## config.mk

```make
export PLATFORM = ihp-sg13g2
export DESIGN_NAME = cpu_fetch_flat
export DESIGN_NICKNAME = d
export VERILOG_FILES = /design/src/rtl/cpu_fetch_if.sv /design/src/rtl/cpu_fetch.sv /design/src/flat_wrapper.sv
export SDC_FILE = /design/constraint.sdc
export NUM_CORES = 1
export LEC_CHECK = 0
export ABC_AREA = 1
export BUFFER_PORTS_ARGS = -buffer_cell sg13g2_buf_2
export CAP_MARGIN = 20
export CORE_MARGIN = 17
export CORE_UTILIZATION = 49
export DETAILED_ROUTE_END_ITERATION = 16
export PLACE_DENSITY = 0.87
export SYNTH_ARGS = -nofsm -noshare
export SYNTH_HDL_FRONTEND = slang
export SYNTH_SLANG_ARGS = --single-unit
```

## constraint.sdc

```tcl
create_clock -name clk -period 2.2 [get_ports clk]
set_clock_uncertainty 0.2 [all_clocks]
set_input_delay 0.22 -clock clk [delete_from_list [all_inputs] [get_ports clk]]
set_output_delay 0.22 -clock clk [all_outputs]
set_load 0.01 [all_outputs]
```

## src/rtl/cpu_fetch_if.sv

```systemverilog
// Fetch-unit bus bundle: program-memory byte port, PC register-file port,
// opcode handshake towards decode and the redirect request from execute.
interface cpu_fetch_if #(
    parameter int MEM_AW = 12
);
    logic              mem_rd;
    logic [MEM_AW-1:0] mem_addr;
    logic [7:0]        mem_data;
    logic [15:0]       pc_rd;
    logic              pc_en;
    logic [15:0]       pc_wr;
    logic              op_valid;
    logic [15:0]       op;
    logic [15:0]       op_addr;
    logic              op_ready;
    logic              redirect;
    logic [15:0]       redirect_addr;

    // Fetch unit side
    modport master (
        output mem_rd, mem_addr, pc_en, pc_wr, op_valid, op, op_addr,
        input  mem_data, pc_rd, op_ready, redirect, redirect_addr
    );

    // Environment side: memory, register file, decode and execute
    modport slave (
        input  mem_rd, mem_addr, pc_en, pc_wr, op_valid, op, op_addr,
        output mem_data, pc_rd, op_ready, redirect, redirect_addr
    );
endinterface

```

## src/rtl/cpu_fetch.sv

```systemverilog
// Two-byte opcode fetch unit. Reads the high byte then the low byte of each
// opcode from a byte-wide program memory, presents the assembled opcode to
// decode with a valid/ready handshake and advances the PC by two on accept.
// A redirect from execute aborts any fetch in flight and loads a new PC.
module cpu_fetch #(
    parameter logic [15:0] PC_START = 16'h0200,
    parameter int          MEM_AW   = 12
) (
    input  logic       clk,
    input  logic       rst,
    cpu_fetch_if.master bus
);

    typedef enum logic [2:0] {
        INIT,
        FETCH_HI,
        FETCH_LO,
        LATCH,
        VALID
    } state_t;

    state_t state, state_nxt;

    logic [7:0]  hi_p1;
    logic [15:0] op_p2;
    logic [15:0] op_addr_p2;

    logic              mem_rd;
    logic [MEM_AW-1:0] mem_addr;
    logic              pc_en;
    logic [15:0]       pc_wr;
    logic              op_valid;
    logic              fetching;

    // Low-byte address: wraps at the top of program memory.
    function automatic logic [MEM_AW-1:0] next_byte_addr(input logic [MEM_AW-1:0] a);
        return a + {{(MEM_AW-1){1'b0}}, 1'b1};
    endfunction

    // Sequential PC step: 16-bit wrap, odd PCs stay odd.
    function automatic logic [15:0] pc_step(input logic [15:0] pc);
        return pc + 16'd2;
    endfunction

    // State register; reset parks the FSM in INIT.
    always_ff @(posedge clk or negedge rst) begin
        if (!rst) begin
            state <= INIT;
        end else begin
            state <= state_nxt;
        end
    end

    // Opcode assembly: high byte arrives in FETCH_LO, low byte in LATCH.
    always_ff @(posedge clk or negedge rst) begin
        if (!rst) begin
            hi_p1      <= 8'h00;
            op_p2      <= 16'h0000;
            op_addr_p2 <= 16'h0000;
        end else begin
            if (state == FETCH_LO) begin
                hi_p1 <= bus.mem_data;
            end
            if (state == LATCH && !bus.redirect) begin
                op_p2      <= {hi_p1, bus.mem_data};
                op_addr_p2 <= bus.pc_rd;
            end
        end
    end

    assign fetching = (state == FETCH_HI) || (state == FETCH_LO) ||
                      (state == LATCH)    || (state == VALID);

    // Next state and strobes; redirect overrides everything except INIT.
    always_comb begin
        state_nxt = state;
        mem_rd    = 1'b0;
        mem_addr  = '0;
        pc_en     = 1'b0;
        pc_wr     = 16'h0000;
        op_valid  = 1'b0;

        case (state)
            INIT: begin
                pc_en     = 1'b1;
                pc_wr     = PC_START;
                state_nxt = FETCH_HI;
            end
            FETCH_HI: begin
                mem_rd    = 1'b1;
                mem_addr  = bus.pc_rd[MEM_AW-1:0];
                state_nxt = FETCH_LO;
            end
            FETCH_LO: begin
                mem_rd    = 1'b1;
                mem_addr  = next_byte_addr(bus.pc_rd[MEM_AW-1:0]);
                state_nxt = LATCH;
            end
            LATCH: begin
                state_nxt = VALID;
            end
            VALID: begin
                op_valid = 1'b1;
                if (bus.op_ready) begin
                    pc_en     = 1'b1;
                    pc_wr     = pc_step(bus.pc_rd);
                    state_nxt = FETCH_HI;
                end
            end
            default: begin
                state_nxt = INIT;
            end
        endcase

        if (fetching && bus.redirect) begin
            pc_en     = 1'b1;
            pc_wr     = bus.redirect_addr;
            state_nxt = FETCH_HI;
        end
    end

    assign bus.mem_rd   = mem_rd;
    assign bus.mem_addr = mem_addr;
    assign bus.pc_en    = pc_en;
    assign bus.pc_wr    = pc_wr;
    assign bus.op_valid = op_valid;
    assign bus.op       = op_p2;
    assign bus.op_addr  = op_addr_p2;

endmodule

```

## src/flat_wrapper.sv

```systemverilog
// flat-port wrapper written by rule: the top's interface ports become plain ports
module cpu_fetch_flat 
#(
    parameter logic [15:0] PC_START = 16'h0200,
    parameter int          MEM_AW   = 12
)
  (clk, rst, bus_mem_rd, bus_mem_addr, bus_pc_en, bus_pc_wr, bus_op_valid, bus_op, bus_op_addr, bus_mem_data, bus_pc_rd, bus_op_ready, bus_redirect, bus_redirect_addr);
  cpu_fetch_if #(.MEM_AW(MEM_AW)) bus_i ();
  input  logic clk;
  input  logic rst;
  output wire logic [$bits(bus_i.mem_rd)-1:0] bus_mem_rd;
  output wire logic [$bits(bus_i.mem_addr)-1:0] bus_mem_addr;
  output wire logic [$bits(bus_i.pc_en)-1:0] bus_pc_en;
  output wire logic [$bits(bus_i.pc_wr)-1:0] bus_pc_wr;
  output wire logic [$bits(bus_i.op_valid)-1:0] bus_op_valid;
  output wire logic [$bits(bus_i.op)-1:0] bus_op;
  output wire logic [$bits(bus_i.op_addr)-1:0] bus_op_addr;
  input wire logic [$bits(bus_i.mem_data)-1:0] bus_mem_data;
  input wire logic [$bits(bus_i.pc_rd)-1:0] bus_pc_rd;
  input wire logic [$bits(bus_i.op_ready)-1:0] bus_op_ready;
  input wire logic [$bits(bus_i.redirect)-1:0] bus_redirect;
  input wire logic [$bits(bus_i.redirect_addr)-1:0] bus_redirect_addr;
  assign bus_mem_rd = bus_i.mem_rd;
  assign bus_mem_addr = bus_i.mem_addr;
  assign bus_pc_en = bus_i.pc_en;
  assign bus_pc_wr = bus_i.pc_wr;
  assign bus_op_valid = bus_i.op_valid;
  assign bus_op = bus_i.op;
  assign bus_op_addr = bus_i.op_addr;
  assign bus_i.mem_data = bus_mem_data;
  assign bus_i.pc_rd = bus_pc_rd;
  assign bus_i.op_ready = bus_op_ready;
  assign bus_i.redirect = bus_redirect;
  assign bus_i.redirect_addr = bus_redirect_addr;
  cpu_fetch #(.PC_START(PC_START), .MEM_AW(MEM_AW)) u_core (.clk(clk), .rst(rst), .bus(bus_i));
endmodule
```

==> impl_table.tex <==
\begin{tabular}{lr}
\hline
Metric & Value \\
\hline
\multicolumn{2}{l}{\textbf{Die}} \\
Height of the chip & 126 um \\
Area of the core & 7970 um2 \\
Die Width & 126 um \\
Effective utilization at floorplan & 0.525 \\
Area of the die & 16000 um2 \\
Number of tap cells inserted & 0 \\
Placement row count & 23 \\
I/O pin total & 107 \\
\multicolumn{2}{l}{\textbf{Clock tree}} \\
Number of sinks on the clock net & 43 \\
Clk root buf & sg13g2\_buf\_4 \\
Number of buffers added by the clock tree synthesis step & 9 \\
Clk slew on worst S/H paths & 0.04 ns \\
Depth of the CTS H-tree & 3 \\
Clock tree from TritonCTS & built \\
Clock insertion delay at the later pin of the skew report & 0.22 ns \\
CTS-repair resized insts & 0 \\
Bufs on Longest Clock Path & 2 \\
Setup Fix Bufs, Post-CTS & 0 \\
\multicolumn{2}{l}{\textbf{Global routing}} \\
Global-route wire length before repair & 14.8 mm \\
Vias in the first global route & 2360 \\
Largest net degree at the start of global routing & 9 \\
Global routing usage summed across all routing layers & 0.0839 \\
Antenna violations before repair & 0 \\
Remaining Overflow, GRT & 0 \\
\multicolumn{2}{l}{\textbf{STA}} \\
Slew Limit Fails & 0 \\
Final Hold Fails & 0 \\
Fmax & 0.538 GHz \\
Number of max-fanout violations in the final report & 0 \\
Period utilization & 0.845 \\
Worst rel slew slack & 0.847 \\
Post-Route Setup TNS & 0 ns \\
Min cycle time layout & 1.86 ns \\
Unrepaired setup endpoints after global routing & no \\
Hold\_ws & 0.0119 ns \\
Fin worst setup slack & 0.340 ns \\
Worst Tran Pin Value & 0.385 ns \\
Final setup violation count & 0 \\
\multicolumn{2}{l}{\textbf{Pwr}} \\
Leak & 182 nW \\
Switching share of power & 0.269 \\
Worst vdd rail ir drop & 3770 uV \\
Sequential share of power & 0.574 \\
Part of the power in the clock network & 0.111 \\
Combinational Power Share & 0.315 \\
Internal portion of total power & 0.00211 W \\
PD cells & 521 nW/um2 \\
Net switching power of the design & 0.000776 W \\
\multicolumn{2}{l}{\textbf{Final layout}} \\
Layout net count & 479 \\
Fin cells & 438 \\
Ratio of cells with drive above 1 in the final layout & 0.279 \\
Ant. Diodes & 0 \\
Fill cell instance count of the final layout & 420 \\
Final standard cell utilization of the core & 0.696 \\
Layout overhead on the synthesized area & 32.5\% \\
\multicolumn{2}{l}{\textbf{Yosys}} \\
Library cells used by synthesis & 22 \\
Flip-flop and latch count after synthesis & 43 \\
Post-synthesis cell type with the largest combined area & sg13g2\_dfrbpq\_1 \\
Synthesized area per cell & 14.1 um2 \\
Net Count, Synth & 340 \\
Syn Inst Count & 296 \\
Top cells by area in the synthesized netlist & sg13g2\_dfrbpq\_1, sg13g2\_o21ai\_1, sg13g2\_nand2\_1 \\
Warnings from Yosys & 1 \\
Proportion of netlist area held by the largest area contributor & 0.503 \\
Netlist area before placement & 4180 um2 \\
Sequential area share after synthesis & 0.503 \\
\multicolumn{2}{l}{\textbf{Routing}} \\
First-pass iteration count of the detailed router & 4 \\
DRC violation total after the first TritonRoute iteration & 117 \\
Final Routed Wirelength & 9.75 mm \\
Highest signal layer in the routed design & Metal4 \\
WL per Instance & 22.2 um \\
Detail Route Antenna Nets & 0 \\
Mean number of vias per cell & 5.32 \\
Routed length on Metal4 & 306 um \\
Routed Metal3 length & 4.49 mm \\
Vias post-DR & 2332 \\
DRC violations left & 0 \\
WL Metal2 & 4.95 mm \\
\multicolumn{2}{l}{\textbf{Setup path}} \\
Setup crit start kind & register \\
Element type at the critical path end & primary output \\
List of cells traversed by the critical path & nor2\_1 -> nor2\_1 -> nor2b\_1 -> nand2\_1 -> buf\_1 -> inv\_1 -> nand2\_1 -> o21ai\_1 -> buf\_2 \\
Endpoint required time on the critical path & 1.78 ns \\
Register-to-Register Setup Slack & 0.78 ns \\
Largest fanout on the critical path & 8 \\
Buffers and inverters on the worst path & 3 \\
Path type of the worst setup path & reg2out \\
Crit Reg-Reg Startpoint & u\_core.state[1]\$\_DFFE\_PN0P\_ \\
Worst r2r path cells & 6 \\
Largest stage delay on the critical path & 0.20 ns \\
Slowest-stage cell, CP & sg13g2\_dfrbpq\_1 \\
Critical register-to-register path endpoint & u\_core.bus.op\_addr[8]\$\_DFFE\_PN0P\_ \\
Endpoint arrival time on the critical path & 1.44 ns \\
Crit path max-delay family & simple AND/OR/NAND/NOR gates \\
\multicolumn{2}{l}{\textbf{Placed design}} \\
IO Port Bufs & 106 \\
Routability cong. & 0.598 \\
HPWL after detailed placement & 8.02 mm \\
Pre-CTS worst setup slack & 0.509 ns \\
Post-Place Cells & 414 \\
\multicolumn{2}{l}{\textbf{Hold path}} \\
Cell count of the worst hold path & 3 \\
Worst Hold Endpoint & u\_core.bus.op\_addr[10]\$\_DFFE\_PN0P\_ \\
Launch instance of the worst min-delay path & bus\_pc\_rd[10] \\
Hold Crit Class & in2reg \\
\multicolumn{2}{l}{\textbf{Run}} \\
Number of violations of the max-capacitance limit & 0 \\
\multicolumn{2}{l}{\textbf{Run status}} \\
Run status & completed \\
\hline
\end{tabular}
## through the flow
stage	power, W	cell area, um2
after floorplan	0.00210	4180
after global placement	0.00254	5220
after detailed placement	0.00257	5220
after CTS	0.00290	5530
after global routing	0.00305	5540
final	0.00289	5540
## cells in the final DEF, fill, tap and decap left out, types with 3 or more instances in the layout
cell type             instances
sg13g2_inv_1                 55
sg13g2_buf_2                106
sg13g2_xnor2_1                3
sg13g2_o21ai_1               53
sg13g2_buf_1                 22
sg13g2_a22oi_1                3
sg13g2_buf_4                  9
sg13g2_nand2_1               66
sg13g2_dfrbpq_1              43
sg13g2_dlygate4sd3_1         10
sg13g2_nor3_1                 4
sg13g2_nand3_1               13
sg13g2_nor2_1                19
sg13g2_nor2b_1                5
sg13g2_mux2_1                 9
sg13g2_a21oi_1                8
## power groups by stage
stage,sequential [W],clock [W],combinational (W)
6_report,0.00166,0.000321,0.000909
5_1_grt,0.00169,0.000360,0.00100
4_1_cts,0.00166,0.000330,0.000913
3_5_place_dp,0.00167,0,0.000900
3_3_place_gp,0.00166,0,0.000875
2_1_floorplan,0.00170,0,0.000405
## kinds of logic after synthesis
group                     share of synthesized area
xor gates and xnor gates                     0.0104
buffers and inverters                        0.0863
DFF                                           0.503
AOI/OAI and AO/OA                             0.140
and+or+nand+nor                               0.221
muxes                                        0.0390
## how the worst max path moves through the flow
stage / startpoint / to / cells after the start / slack (ns)
after floorplan: bus_pc_rd[3] / bus_pc_wr[15] / 8 / 0.82
after global placement: bus_pc_rd[1] / bus_pc_wr[13] / 10 / 0.57
after detailed placement: bus_pc_rd[1] / bus_pc_wr[15] / 10 / 0.51
after CTS: u_core.state[1]$_DFFE_PN0P_ / bus_pc_wr[14] / 9 / 0.33
after global routing: u_core.state[1]$_DFFE_PN0P_ / bus_pc_wr[14] / 9 / 0.18
final: u_core.state[1]$_DFFE_PN0P_ / bus_pc_wr[14] / 9 / 0.34
## metal layers
metal   GRT usage  vias to the layer above
Metal1          -                     1254
Metal2      0.205                     1017
Metal3      0.138                       61
Metal4          0                        0
Metal5          0                        -
## Yosys cell counts (all sizes together)
cell type / count
nand3: 13
o21ai: 53
buf: 10
nand2: 68
nand2b: 2
inv: 51
nor3: 6
mux2: 9
nor2b: 6
nand4: 1
a22oi: 3
xnor2: 3
a21oi: 8
dfrbpq: 43
nor2: 20
## worst reg2reg max path, stage by stage, from the launching register on
cell	delay, ns
sg13g2_dfrbpq_1	0.20
sg13g2_nor2b_1	0.13
sg13g2_nand2_1	0.23
sg13g2_buf_1	0.17
sg13g2_buf_1	0.13
sg13g2_buf_1	0.12
sg13g2_o21ai_1	0.09
## repair_timing
action / CTS / global route
endpoints found under the setup margin: 0 / 0
hold buffers: 9 / 1
endpoints found under the hold margin: 14 / 3
## sequential cells by signal, indices dropped and copies added (netlist names)
name                count
u_core.hi_p1            8
u_core.state            3
u_core.bus.op          16
u_core.bus.op_addr     16
## layout make-up
cell class / count / area, um2 / share of cell area
clock buffers: 9 / 131 / 0.0236
clock inverters: 5 / 27.2 / 0.00491
multi-input cells: 192 / 1720 / 0.310
repair buffers: 138 / 1280 / 0.232
flip-flops and latches: 43 / 2110 / 0.380
inverters: 51 / 279 / 0.0504
(Power assumes the default switching activity.)
